File: src/rtl/lsm_pkg.sv
// ---------------------------------------------------------------------------
// lsm_pkg
// Shared definitions for the load/store-multiple sequencer:
//   - control-word command codes (NOP/START/NEXT/ABORT)
//   - sequencer state encoding (IDLE/ACTIVE/DONE)
//   - IR field bit positions and the LDM/STM instruction class
//   - popcount helper used to size the transfer at START
// ---------------------------------------------------------------------------
package lsm_pkg;

   typedef enum logic [2:0] {
      CMD_NOP   = 3'd0,
      CMD_START = 3'd1,
      CMD_NEXT  = 3'd2,
      CMD_ABORT = 3'd3
   } lsm_cmd_e;

   typedef enum logic [1:0] {
      ST_IDLE   = 2'd0,
      ST_ACTIVE = 2'd1,
      ST_DONE   = 2'd2
   } lsm_state_e;

   // IR field positions
   localparam int IR_CLASS_HI = 27;
   localparam int IR_CLASS_LO = 25;
   localparam int IR_P_BIT    = 24;
   localparam int IR_U_BIT    = 23;
   localparam int IR_S_BIT    = 22;
   localparam int IR_W_BIT    = 21;
   localparam int IR_L_BIT    = 20;
   localparam int IR_LIST_HI  = 15;
   localparam int IR_LIST_LO  = 0;

   localparam logic [2:0] LSM_CLASS = 3'b100;

   // Number of set bits in a 16-bit register list (0..16).
   function automatic logic [4:0] popcount16(input logic [15:0] list);
      logic [4:0] cnt;
      cnt = 5'd0;
      for (int i = 0; i < 16; i++) begin
         cnt = cnt + {4'd0, list[i]};
      end
      return cnt;
   endfunction

endpackage

File: src/rtl/lsm_lowbit_enc.sv
// ---------------------------------------------------------------------------
// lsm_lowbit_enc
// Priority encoder on the remaining register list.
// Ports:
//   list_i        16-bit remaining register list
//   idx_o         index of the lowest set bit (0 when the list is empty)
//   onehot_last_o exactly one bit of the list is set
// ---------------------------------------------------------------------------
module lsm_lowbit_enc (
   input  logic [15:0] list_i,
   output logic [3:0]  idx_o,
   output logic        onehot_last_o
);

   always_comb begin
      idx_o = 4'd0;
      // Scan downward so the lowest set bit is the last one written.
      for (int i = 15; i >= 0; i--) begin
         if (list_i[i]) begin
            idx_o = 4'(i);
         end
      end
   end

   // x & (x-1) clears the lowest set bit; zero result means a single bit.
   assign onehot_last_o = (list_i != 16'd0) &&
                          ((list_i & (list_i - 16'd1)) == 16'd0);

endmodule

File: src/rtl/lsm_sequencer.sv
// ---------------------------------------------------------------------------
// lsm_sequencer
// Steps an ARM LDM/STM through its register list, one register per NEXT
// command, so the microprogram can loop on a single transfer state.
// Ports:
//   CLK, RESET_N      clock, asynchronous active-low reset
//   IR                instruction register (class, P/U/S/W/L, register list)
//   BASE              Rn value, sampled on START
//   LSM_EN, LSM_IN    control-word enable and command (NOP/START/NEXT/ABORT)
//   MOC               memory operation complete, qualifies NEXT
//   LSM_DETECT        IR holds a load/store-multiple (combinational)
//   LSM_END           current transfer is the last one, or DONE
//   BUSY              sequencer is ACTIVE
//   REG_IDX, ADDR     register number and address of the current transfer
//   WB_ADDR           value to write back to Rn
//   WB_EN, LOAD, USER_BANK  latched W, L and S bits
// ---------------------------------------------------------------------------
module lsm_sequencer
   import lsm_pkg::*;
#(
   parameter int WORD_BYTES = 4
) (
   input  logic        CLK,
   input  logic        RESET_N,
   input  logic [31:0] IR,
   input  logic [31:0] BASE,
   input  logic        LSM_EN,
   input  logic [2:0]  LSM_IN,
   input  logic        MOC,
   output logic        LSM_DETECT,
   output logic        LSM_END,
   output logic        BUSY,
   output logic [3:0]  REG_IDX,
   output logic [31:0] ADDR,
   output logic [31:0] WB_ADDR,
   output logic        WB_EN,
   output logic        LOAD,
   output logic        USER_BANK
);

   lsm_state_e  state_q, state_d;
   logic [15:0] list_q, list_d;
   logic [31:0] addr_q, addr_d;
   logic [31:0] wb_addr_q, wb_addr_d;
   logic        wb_en_q, wb_en_d;
   logic        load_q, load_d;
   logic        user_q, user_d;

   logic        cmd_start, cmd_next, cmd_abort;
   logic [3:0]  low_idx;
   logic        onehot_last;

   logic [15:0] ir_list;
   logic [4:0]  ir_count;
   logic [31:0] span;
   logic [31:0] start_addr;
   logic [31:0] final_addr;

   // Condition code and Rn fields are not consumed here.
   logic        unused_ir_bits;
   assign unused_ir_bits = ^{IR[31:28], IR[19:16]};

   assign LSM_DETECT = (IR[IR_CLASS_HI:IR_CLASS_LO] == LSM_CLASS);

   assign cmd_start = LSM_EN && (LSM_IN == CMD_START);
   assign cmd_next  = LSM_EN && (LSM_IN == CMD_NEXT);
   assign cmd_abort = LSM_EN && (LSM_IN == CMD_ABORT);

   lsm_lowbit_enc u_enc (
      .list_i        (list_q),
      .idx_o         (low_idx),
      .onehot_last_o (onehot_last)
   );

   // Start/write-back addresses. Transfers always ascend, so decrement
   // modes begin at the bottom of the block.
   assign ir_list  = IR[IR_LIST_HI:IR_LIST_LO];
   assign ir_count = popcount16(ir_list);
   assign span     = 32'(ir_count) * 32'(WORD_BYTES);

   always_comb begin
      start_addr = BASE;
      final_addr = BASE;
      if (ir_count != 5'd0) begin
         unique case ({IR[IR_P_BIT], IR[IR_U_BIT]})
            2'b01:   start_addr = BASE;
            2'b11:   start_addr = BASE + 32'(WORD_BYTES);
            2'b00:   start_addr = BASE - span + 32'(WORD_BYTES);
            default: start_addr = BASE - span;
         endcase
         final_addr = IR[IR_U_BIT] ? (BASE + span) : (BASE - span);
      end
   end

   always_comb begin
      state_d   = state_q;
      list_d    = list_q;
      addr_d    = addr_q;
      wb_addr_d = wb_addr_q;
      wb_en_d   = wb_en_q;
      load_d    = load_q;
      user_d    = user_q;

      if (cmd_abort) begin
         // Addresses are left as-is so the control unit can inspect them.
         state_d = ST_IDLE;
         list_d  = 16'd0;
      end else begin
         unique case (state_q)
            ST_IDLE: begin
               if (cmd_start) begin
                  list_d    = ir_list;
                  load_d    = IR[IR_L_BIT];
                  user_d    = IR[IR_S_BIT];
                  wb_en_d   = IR[IR_W_BIT];
                  addr_d    = start_addr;
                  wb_addr_d = final_addr;
                  state_d   = (ir_count != 5'd0) ? ST_ACTIVE : ST_DONE;
               end
            end
            ST_ACTIVE: begin
               if (cmd_next && MOC) begin
                  list_d = list_q & (list_q - 16'd1);
                  addr_d = addr_q + 32'(WORD_BYTES);
                  if (onehot_last) begin
                     state_d = ST_DONE;
                  end
               end
            end
            ST_DONE: begin
               state_d = ST_IDLE;
            end
            default: begin
               state_d = ST_IDLE;
            end
         endcase
      end
   end

   always_ff @(posedge CLK or negedge RESET_N) begin
      if (!RESET_N) begin
         state_q   <= ST_IDLE;
         list_q    <= 16'd0;
         addr_q    <= 32'd0;
         wb_addr_q <= 32'd0;
         wb_en_q   <= 1'b0;
         load_q    <= 1'b0;
         user_q    <= 1'b0;
      end else begin
         state_q   <= state_d;
         list_q    <= list_d;
         addr_q    <= addr_d;
         wb_addr_q <= wb_addr_d;
         wb_en_q   <= wb_en_d;
         load_q    <= load_d;
         user_q    <= user_d;
      end
   end

   assign BUSY      = (state_q == ST_ACTIVE);
   assign LSM_END   = (state_q == ST_DONE) ||
                      ((state_q == ST_ACTIVE) && onehot_last);
   assign REG_IDX   = low_idx;
   assign ADDR      = addr_q;
   assign WB_ADDR   = wb_addr_q;
   assign WB_EN     = wb_en_q;
   assign LOAD      = load_q;
   assign USER_BANK = user_q;

endmodule

File: config.mk
export PLATFORM = asap7
export DESIGN_NAME = lsm_sequencer
export DESIGN_NICKNAME = d
export VERILOG_FILES = /design/src/rtl/lsm_pkg.sv /design/src/rtl/lsm_lowbit_enc.sv /design/src/rtl/lsm_sequencer.sv
export SDC_FILE = /design/constraint.sdc
export NUM_CORES = 1
export LEC_CHECK = 0
export BUFFER_PORTS_ARGS = -buffer_cell BUFx4_ASAP7_75t_R
export CORE_ASPECT_RATIO = 0.75
export CORE_MARGIN = 1
export CORE_UTILIZATION = 55
export CORNER = WC
export CTS_BUF_LIST = BUFx8_ASAP7_75t_R
export CTS_CLUSTER_SIZE = 12
export DETAILED_ROUTE_END_ITERATION = 7
export PLACE_DENSITY = 0.85
export RECOVER_POWER = 50
export SLEW_MARGIN = 0
export SYNTH_ARGS = -nofsm -noshare
export SYNTH_HDL_FRONTEND = slang
export SYNTH_HIERARCHICAL = 1
export SYNTH_MINIMUM_KEEP_SIZE = 0
export SYNTH_SLANG_ARGS = --single-unit
File: constraint.sdc
# times in ps, capacitances in fF
create_clock -name CLK -period 1735 [get_ports CLK]
set_input_delay 86.75 -clock CLK [delete_from_list [all_inputs] [get_ports CLK]]
set_output_delay 86.75 -clock CLK [all_outputs]
set_load 0.5 [all_outputs]
==> results of run 1 <==
registers in the layout, summed over array words and instances (netlist names):
name,count
USER_BANK,1
WB_ADDR,32
WB_EN,1
list_q,16
ADDR,32
state_q,2
LOAD,1
layout make-up:
cell class                      count  area (um^2)
Clock buffer                       10         1.75
Inverter                          161         7.07
Timing Repair Buffer              159         15.6
Fill cell                        1361         95.5
Sequential cell                    85         32.2
Tap cell                          102         2.97
Clock inverter                      5        0.642
Multi-Input combinational cell    889         97.8
Tie cell                           85         3.72
path summary, 6_finish.rpt:
| kind | endpoint | slack, ps | cells after the start |
|---|---|---|---|
| setup / recovery | ADDR[29]$_DFFE_PN0P_ | 93 | 21 |
| hold / removal | list_q[12]$_DFFE_PN0P_ | 47 | 2 |
| setup reg to reg | ADDR[31]$_DFFE_PN0P_ | 789 | 12 |
| hold reg to reg | WB_ADDR[6]$_DFFE_PN0P_ | 84 | 1 |
| max in group asynchronous | list_q[6]$_DFFE_PN0P_ | 1388 | 2 |
| min in group asynchronous | WB_ADDR[21]$_DFFE_PN0P_ | 84 | 1 |
stage by stage:
step,cell area [um^2],instances
after CTS,162,1496
after global routing,162,1496
after global placement,159,1481
final,162,1496
after floorplan,148,1324
after detailed placement,159,1481
cell usage after synthesis (2+ instances only):
master       count
NAND2x1         54
XOR2x2          17
AND5x1          16
OR5x1           13
FAx1            13
NAND3x1          7
OAI22x1          3
OAI21x1         28
AOI22x1          5
INVx1          161
AND4x1          25
AND3x1          65
OA211x2         39
AND2x2          50
BUFx2          101
OA33x2           2
AOI21x1         22
AOI211x1         3
AO221x1         20
AOI221x1         5
MAJx2            7
BUFx4f           2
AO31x2           5
OA21x2          49
XNOR2x2         61
OA22x2           4
AO21x1         157
NOR3x1           4
NOR2x1          52
OR3x1           51
OR2x2           30
AO22x1          11
OR4x1           20
AO32x1          34
OA31x2           8
DFFASRHQNx1     85
cells by family after synthesis:
logic type               Yosys count  synth area share (%)
buffers and inverters            265                  10.2
adder cells (fa/ha/maj)           20                  2.47
AO/OA/AOI/OAI                    397                  30.6
AND/OR/NAND/NOR                  392                  25.6
flip-flops                        85                  22.2
other                              1                0.0302
XOR/XNOR                          80                  8.88
metal layers:
| metal | part of all wire, % | vias to the layer above | global-route usage, % |
|---|---|---|---|
| M1 | - | 4565 | - |
| M3 | 42 | 1282 | 21.5 |
| M5 | 2.6 | 0 | 2.64 |
| M6 | 0 | 0 | 0 |
| M7 | 0 | - | 0 |
| M2 | 36 | 6640 | 35.0 |
| M4 | 19 | 97 | 4.96 |
critical path: stages:
cell and delay, ps:
BUFx4 38, FAx1 186, FAx1 107, INVx1 66, FAx1 147, FAx1 210, INVx1 36, FAx1 53
OR2x2 51, OR5x1 81, AND2x2 49, OR3x1 53, OA33x2 69, NAND3x2 37, AND4x1 76, XOR2x1 65
AND5x1 77, AND5x1 66, XNOR2x2 55, AO32x1 53, AO221x1 49
power groups by stage:
| stage | clock network [mW] | registers [mW] | logic, mW |
|---|---|---|---|
| 6_report | 0.0344 | 0.0913 | 0.279 |
| 3_5_place_dp | 0 | 0.0921 | 0.276 |
| 3_3_place_gp | 0 | 0.0917 | 0.273 |
| 4_1_cts | 0.0346 | 0.0911 | 0.277 |
| 5_1_grt | 0.0360 | 0.0928 | 0.291 |
| 2_1_floorplan | 0 | 0.0890 | 0.220 |
==> run summary, run 1 <==
Status: complete, but fails checks
Worst setup EP type: register
Cell variety after synth: 47
Hold slack final: 47.5 ps
Overflow after GRT: 0
Remaining DRCs: 0
Hold buffers post-CTS: 0
Via count: 12.6k
I/O pin total: 145
Setup WS post-layout: 92.6 ps
Area contributors post-synth: DFFASRHQNx1 22%, AO21x1 9.5%, XNOR2x2 6.8%
WL final: 3620 um
Detailed placement HPWL: 2800 um
Iteration-0 DRC count of the detailed router: 386
Setup bufs post-CTS: 0
IO buf count: 136
Sequential share of power: 22.6%
Max Cap Violations: 0
# clock sinks: 85
Sequential-to-total area share from yosys stat: 22.2%
Accumulated negative setup slack: 0 ps
WL M3: 1510 um
Worst skew pair latency: 83 ps
Violated checks: max-slew violations
Worst EP required: 1807 ps
Crit path launch type: input port
Net Switching: 0.167 mW
Reg-to-Reg Start: ADDR[2]$_DFFE_PN0P_
DIE WIDTH: 20.7 um
Routed len/inst: 2.42 um
Dpl ws: 49.2 ps
Drt pass-1 iters: 5
Starting Density: 56.3%
Most frequent cells in the layout: 160 x INVx1, 157 x AO21x1, 135 x BUFx4
Clock power share: 8.5%
Core box area: 257 um^2
Worst Hold Launch: IR[12]
Slew Limit Fails: 52
Gate Count Post-Synth: 1240
Final worst path period share: 94.7%
Share of layout cells above drive strength 1: 32.6%
Final net count: 1474
Post-CTS sizing: 0
Setup Viol. Count Final: 0
Slew headroom: -16.8%
Core Util, Final: 62.9%
Worst path arrival time: 1714 ps
Largest net degree at the start of global routing: 52
Unrepaired setup endpoints after global routing: false
Critical path class: in2reg
WL M2: 1320 um
Fraction of registers with async set/reset: 100%
CTS tree: done
Worst slew pin tran: 374 ps
Row cnt: 51
First-pass GRT wire length: 5640 um
IR drop worst, VDD: 0.982 mV
ANT nets after route: 0
Post-synthesis register bit count: 85
Worst hold-check path type: in2reg
Total internal power: 0.236 mW
Yosys Warn Count: 33
DIE AREA: 333 um^2
Lkg Pwr: 1650 nW
Chip height: 16.1 um
Total GRT Usage: 13.0%
Synth top area share: 22.2%
Syn_area_per_cell: 0.117 um^2
H-Tree Depth: 3
Sw Share: 41.3%
Worst Path Max Fanout: 10
Longest Clk Path Bufs: 2
ANT cells: 0
Pwr dens: 2500 mW/mm^2
Synth-to-layout area growth: 11.7%
Skew final: 6.24 ps
Commonest non-fill, non-tap cell in the layout: INVx1
M4 WL post-DR: 699 um
Peak Freq: 609 MHz
Comb power frac: 68.9%
Drt via density: 8.41
Netlist area before placement: 145 um^2
Overall power: 0.404 mW
Vias in the first global route: 10.8k
Yosys top cell by area: DFFASRHQNx1
Ys flop type: DFFASRHQNx1
Num CTS Buffers: 9
RePlAce Congestion: 0.637
CTS root buffer: BUFx8
Final Hold Fails: 0
CP startpoint: IR[1]
Final Critical Period: 1642 ps
Clock slew at reported path FFs: 27 ps
No activity file was read; power rests on OpenSTA's default activity.
==> run 2: changes to the inputs <==
==> constraint.sdc (replaced) <==
# times in ps, capacitances in fF
create_clock -name CLK -period 1990 [get_ports CLK]
set_input_delay 99.5 -clock CLK [delete_from_list [all_inputs] [get_ports CLK]]
set_output_delay 99.5 -clock CLK [all_outputs]
set_load 0.5 [all_outputs]
==> run 2 against run 1 <==
Against the previous run: the flow still finishes with violations (max-slew violations); utilization down 0.20 points; register-to-register slack better by 250 ps; global-route usage down 0.12 points; wire length decreased by 0.17%; sequential power fell by 12%.
==> run summary, run 2 (synthesis gave the netlist of run 1 again) <==
Routed len/inst: 2.43 um (+0.44%)
First-pass GRT wire length: 5590 um (-0.99%)
Worst slew pin tran: 327 ps (-46.7 ps)
Overflow after GRT: 0 (unchanged)
Most frequent cells in the layout: 159 x INVx1, 157 x AO21x1, 135 x BUFx4
Worst hold-check path type: in2reg
I/O pin total: 145 (unchanged)
Worst R2R Path Depth: 12 (unchanged)
Hold buffers post-CTS: 0 (unchanged)
DIE AREA: 333 um^2 (unchanged)
DIE WIDTH: 20.7 um (unchanged)
Area of the multi-input gates: 97.8 um^2 (unchanged)
RePlAce Congestion: 0.633 (-0.74%)
Slew Limit Fails: 49 (-5.8%)
Critical path class: in2reg
R2R setup slack: 1039 ps (+249 ps)
Final Hold Fails: 0 (unchanged)
FF+latch area: 32.2 um^2 (unchanged)
Starting Density: 56.3% (unchanged)
IO buf count: 136 (unchanged)
Detailed placement HPWL: 2770 um (-0.75%)
Drt via density: 8.42 (+0.10%)
CTS tree: done
Worst Path Max Fanout: 20 (+10)
Sequential share of power: 22.7% (about the same)
Total internal power: 0.204 mW (-13%)
ANT nets after route: 0 (unchanged)
Chip height: 16.1 um (unchanged)
ANT cells: 0 (unchanged)
Max Cap Violations: 0 (unchanged)
CTS root buffer: BUFx8
Final net count: 1464 (-0.68%)
Net Switching: 0.147 mW (-12%)
Final Critical Period: 1742 ps
Status: complete, but fails checks
Num CTS Buffers: 9 (unchanged)
Iteration-0 DRC count of the detailed router: 449 (+16%)
Worst Hold Launch: IR[5]
Total GRT Usage: 12.8% (-0.12 points)
IR drop worst, VDD: 0.804 mV (-18%)
Setup Viol. Count Final: 0 (unchanged)
Via count: 12.5k (-0.50%)
Slew headroom: -2.21% (+15 points)
Clock slew at reported path FFs: 28 ps (about the same)
# fillers: 1371 (+0.73%)
Commonest non-fill, non-tap cell in the layout: INVx1
Vias in the first global route: 10.7k (-0.89%)
Reg-to-Reg Start: ADDR[2]$_DFFE_PN0P_
Comb power frac: 68.7% (-0.2 points)
Lkg Pwr: 1630 nW (-1.1%)
Remaining DRCs: 0 (unchanged)
Hold path endpoint: list_q[5]$_DFFE_PN0P_
Skew final: 6.77 ps (+0.530 ps)
# clock sinks: 85 (unchanged)
Clock power share: 8.6% (about the same)
Final worst path period share: 87.6%
Hold depth: 2 (unchanged)
H-Tree Depth: 3 (unchanged)
Worst skew pair latency: 84 ps (about the same)
Worst path arrival time: 1792 ps (+77 ps)
Row cnt: 51 (unchanged)
Unrepaired setup endpoints after global routing: false
Accumulated negative setup slack: 0 ps (unchanged)
Worst setup EP type: register
Core box area: 257 um^2 (unchanged)
Violated checks: max-slew violations
Worst EP required: 2039 ps (+232 ps)
Sw Share: 41.7% (+0.37 points)
Pwr dens: 2190 mW/mm^2 (-12%)
Post-CTS sizing: 0 (unchanged)
Overall power: 0.353 mW (-13%)
Drt pass-1 iters: 4 (-1)
WL final: 3620 um (-0.17%)
Share of layout cells above drive strength 1: 32.2% (-0.37 points)
Crit path launch type: input port
Longest Clk Path Bufs: 2 (unchanged)
Largest net degree at the start of global routing: 49 (-5.8%)
Synth-to-layout area growth: 11.4%
Setup bufs post-CTS: 0 (unchanged)
Peak Freq: 574 MHz
RR Endpoint: ADDR[31]$_DFFE_PN0P_
[run 2: how the worst max path moves through the flow]
| stage | to | start | slack [ps] | depth (start not counted) |
|---|---|---|---|---|
| floorplan | WB_ADDR[31]$_DFFE_PN0P_ | IR[7] | 533 | 26 |
| global placement | ADDR[29]$_DFFE_PN0P_ | IR[1] | 212 | 22 |
| detailed placement | ADDR[29]$_DFFE_PN0P_ | IR[1] | 192 | 22 |
| CTS | ADDR[29]$_DFFE_PN0P_ | IR[1] | 276 | 22 |
| global route | ADDR[29]$_DFFE_PN0P_ | IR[1] | 201 | 22 |
| finish | ADDR[29]$_DFFE_PN0P_ | IR[1] | 248 | 22 |
[run 2: per-layer routing]
metal / vias to the layer above / GRT usage (%) / wire (um)
M1: 4548 / - / -
M2: 6610 / 34.0 / 1320
M3: 1255 / 21.4 / 1500
M4: 104 / 5.89 / 713
M5: 4 / 2.26 / 80
M6: 0 / 0 / 1
M7: - / 0 / 0
[run 2: layout make-up]
type	count	share of cell area [%]
tie cells	85	2.30
clock buffers	9	0.976
well taps	102	1.84
flip-flops and latches	85	20.0
inverters	161	4.38
clock inverters	7	0.678
repair buffers	149	9.18
multi-input cells	889	60.7
[run 2: power by group through the flow]
stage | clock network (mW) | registers [mW] | logic [mW]
6_report | 0.0305 | 0.0801 | 0.242
5_1_grt | 0.0320 | 0.0813 | 0.253
4_1_cts | 0.0307 | 0.0797 | 0.241
3_5_place_dp | 0 | 0.0806 | 0.240
3_3_place_gp | 0 | 0.0800 | 0.237
2_1_floorplan | 0 | 0.0776 | 0.192
[run 2: critical path, cell delays in order]
cell     delay (ps)
BUFx4            38
FAx1            172
FAx1             96
INVx1            60
FAx1            143
FAx1            213
INVx1            36
FAx1             50
OR2x2            49
OR5x1           107
AND2x2           61
OR3x1            53
OA33x2           69
NAND3x2          83
BUFx2            89
AND3x1           55
XNOR2x2          65
OA211x2          72
AND5x1           39
XNOR2x2          43
AO32x1           42
AO221x1          45
[run 2: through the flow]
step	util (%)	instances	cell area, um^2	setup slack [ps]	hold slack, ps
6_report	62.7	1487	161	248	60.5
5_1_grt	62.7	1487	161	201	56.1
4_1_cts	62.7	1487	161	276	46.7
3_3_place_gp	61.7	1471	159	212	84.5
3_5_place_dp	61.7	1471	159	192	84.9
2_1_floorplan	-	1324	148	533	71.3
==> run 3: changes to the inputs <==
--- a/config.mk
+++ b/config.mk
@@ -13,11 +13,9 @@
 export CTS_BUF_LIST = BUFx8_ASAP7_75t_R
 export CTS_CLUSTER_SIZE = 12
 export DETAILED_ROUTE_END_ITERATION = 7
-export PLACE_DENSITY = 0.85
+export PLACE_DENSITY = 0.84
 export RECOVER_POWER = 50
 export SLEW_MARGIN = 0
 export SYNTH_ARGS = -nofsm -noshare
 export SYNTH_HDL_FRONTEND = slang
-export SYNTH_HIERARCHICAL = 1
-export SYNTH_MINIMUM_KEEP_SIZE = 0
 export SYNTH_SLANG_ARGS = --single-unit
==> run 3 against run 2 <==
Against the previous run: the run still ends with max-slew violations unresolved; power down 2.7%; maximum frequency up 4.7%; clock skew down 0.50 ps; setup slack better by 78 ps; register-to-register slack better by 9.8 ps; critical path type unchanged; highest routed layer is now M5.
==> run summary, run 3 <==
Hold buffers post-CTS: 0 (unchanged)
R2R setup slack: 1048 ps (+10 ps)
Skew final: 6.27 ps (-0.503 ps)
Worst Path Max Fanout: 10 (-50%)
Drt via density: 8.56 (+1.7%)
Post-synthesis register bit count: 85 (unchanged)
I/O pin total: 145 (unchanged)
Clock power share: 8.7% (about the same)
Cell Area, Placed: 159 um^2 (about the same)
Slew headroom: -26.8% (-25 points)
Most common cell in the netlist: AO21x1
Status: complete, but fails checks
Setup bufs post-CTS: 0 (unchanged)
# clock sinks: 85 (unchanged)
IO buf count: 136 (unchanged)
Worst EP required: 2063 ps (+24 ps)
Commonest non-fill, non-tap cell in the layout: AO21x1
Worst skew pair latency: 83 ps (about the same)
Final Hold Fails: 0 (unchanged)
Chip height: 16.1 um (about the same)
Starting Density: 56.3% (about the same)
Yosys Warn Count: 1 (-97%)
Remaining DRCs: 0 (unchanged)
Sw Share: 40.7% (-1.0 points)
ANT cells: 0 (unchanged)
RePlAce Congestion: 0.630 (-0.41%)
Lkg Pwr: 1650 nW (+1.0%)
Setup Viol. Count Final: 0 (unchanged)
Crit path launch type: input port
Worst setup EP type: register
CP peak stage delay: 191 ps (-22 ps)
Syn_area_per_cell: 0.117 um^2 (+0.29%)
Routed len/inst: 2.59 um (+6.3%)
Worst path arrival time: 1737 ps (-55 ps)
Worst hold-check path type: in2reg
First-pass GRT wire length: 5850 um (+4.7%)
Accumulated negative setup slack: 0 ps (unchanged)
Net Switching: 0.140 mW (-5.2%)
Most Frequent Cell on Critical Path: FAx1
Overflow after GRT: 0 (unchanged)
Drt pass-1 iters: 4 (unchanged)
Netlist area before placement: 145 um^2 (about the same)
Synth-to-layout area growth: 11.1%
Slew Limit Fails: 58 (+18%)
DIE AREA: 333 um^2 (about the same)
ANT nets after route: 0 (unchanged)
Final worst path period share: 83.6% (-3.9 points)
Total GRT Usage: 13.7% (+0.82 points)
WL final: 3830 um (+5.9%)
Area contributors post-synth: DFFASRHQNx1 22%, AO21x1 9.7%, XNOR2x2 6.5%
Via count: 12.7k (+1.3%)
Vias in the first global route: 11.1k (+3.4%)
Longest Clk Path Bufs: 2 (unchanged)
Most frequent cells in the layout: 160 x AO21x1, 143 x INVx1, 135 x BUFx4
Num CTS Buffers: 9 (unchanged)
Peak Freq: 601 MHz (+4.7%)
Share of layout cells above drive strength 1: 33.1% (+0.87 points)
Final net count: 1459 (-0.34%)
Gate Count Post-Synth: 1236 (-0.32%)
Violated checks: max-slew violations
H-Tree Depth: 3 (unchanged)
DIE WIDTH: 20.7 um (about the same)
Sequential share of power: 23.5% (+0.8 points)
Iteration-0 DRC count of the detailed router: 419 (-6.7%)
Overall power: 0.343 mW (-2.7%)
Unrepaired setup endpoints after global routing: false
Core box area: 257 um^2 (unchanged)
Critical path class: in2reg
Ys flop type: DFFASRHQNx1
IR drop worst, VDD: 0.788 mV (-2.0%)
Comb power frac: 67.8% (-0.9 points)
Pwr dens: 2130 mW/mm^2 (-2.4%)
Detailed placement HPWL: 2910 um (+5.0%)
Worst slew pin tran: 406 ps (+78.7 ps)
Final Critical Period: 1664 ps (-78.3 ps)
Synth top area share: 22.3% (about the same)
List of most frequent post-synthesis cells: 160 x AO21x1, 142 x INVx1, 109 x BUFx2
CTS root buffer: BUFx8
Slowest cell on crit path: FAx1
Final instance area: 161 um^2 (-0.32%)
CTS tree: done
Largest net degree at the start of global routing: 58 (+18%)
Max Cap Violations: 0 (unchanged)
Fraction of registers with async set/reset: 100% (unchanged)
Yosys top cell by area: DFFASRHQNx1
Total internal power: 0.202 mW (-0.99%)
Clock slew at reported path FFs: 25 ps (-3 ps)
Sequential-to-total area share from yosys stat: 22.3% (about the same)
Post-CTS sizing: 0 (unchanged)
Row cnt: 51 (unchanged)
Cell variety after synth: 41 (-13%)
==> run 3: changes by cell type in the layout (fill, tap and decap cells not counted), sizes merged, moves of 8 or more <==
cell	previous run	this run
NOR2	52	32
AND2	50	62
OR4	21	38
INV	166	148
BUF	158	167
AO22	11	3
OAI21	28	36
AND3	65	52
==> run 3: stage by stage <==
| stage | setup WS (ps) | util, % | std cells | hold WS [ps] |
|---|---|---|---|---|
| after floorplan | 422 | - | 1320 | 71.3 |
| after detailed placement | 242 | 61.6 | 1465 | 83.7 |
| after global routing | 265 | 62.5 | 1481 | 57.2 |
| final | 326 | 62.5 | 1481 | 59.3 |
| after CTS | 325 | 62.5 | 1481 | 59.8 |
| after global placement | 262 | 61.6 | 1465 | 83.3 |
==> run 3: final timing paths <==
path                                           from                 endpoint  cells after the start
worst min register to register  ADDR[1]$_DFFE_PN0P_      ADDR[1]$_DFFE_PN0P_                      1
max in group asynchronous                   RESET_N      ADDR[1]$_DFFE_PN0P_                      2
worst max-delay path                          IR[1]  WB_ADDR[31]$_DFFE_PN0P_                     25
min in group asynchronous                   RESET_N   WB_ADDR[3]$_DFFE_PN0P_                      1
worst min-delay path                          IR[7]    list_q[7]$_DFFE_PN0P_                      2
worst max register to register  ADDR[2]$_DFFE_PN0P_     ADDR[30]$_DFFE_PN0P_                     12
==> run 3: cell type report <==
type | instances | area [um^2]
clock inverter | 5 | 0.321
inverter | 143 | 6.28
tap | 102 | 2.97
clock buffer | 11 | 1.92
sequential | 85 | 32.2
multi-input combinational | 894 | 97.9
timing repair buffer | 156 | 15.4
fill | 1377 | 96.5
tie | 85 | 3.72
==> run 3: layer usage <==
metal  wire length (um)  global-route usage [%]  share of wire (%)  up-vias
M2                 1280                    33.5                 33     6736
M6                    0                       0                  0        0
M7                    0                       0                  0        -
M4                  716                    5.70                 19      108
M3                 1710                    24.9                 45     1268
M5                  126                    3.01                3.3        0
M1                    -                       -                  -     4568
==> run 3: worst max-delay path, delay by kind of cell <==
| family | cells | cell delay, ps |
|---|---|---|
| adders and majority gates | 8 | 809 |
| AOI/OAI and AO/OA | 3 | 99 |
| xor gates and xnor gates | 1 | 54 |
| buffers and inverters | 6 | 264 |
| and+or+nand+nor | 7 | 403 |
==> run 3: cell families (layout without fill, tap and decap cells) <==
logic type	after synthesis	in the layout	share of synthesized area, %
other	1	85	0.0302
AOI/OAI and AO/OA	390	390	29.7
and+or+nand+nor	400	400	26.1
buffers and inverters	256	315	10.1
xor gates and xnor gates	84	84	9.31
adders and majority gates	20	20	2.52
DFF	85	85	22.3
==> run 3: power groups by stage <==
stage          combinational (mW)  sequential [mW]  clock, mW
4_1_cts                     0.231           0.0804     0.0296
2_1_floorplan               0.180           0.0778          0
3_3_place_gp                0.228           0.0807          0
3_5_place_dp                0.231           0.0811          0
6_report                    0.233           0.0808     0.0297
5_1_grt                     0.242           0.0818     0.0311
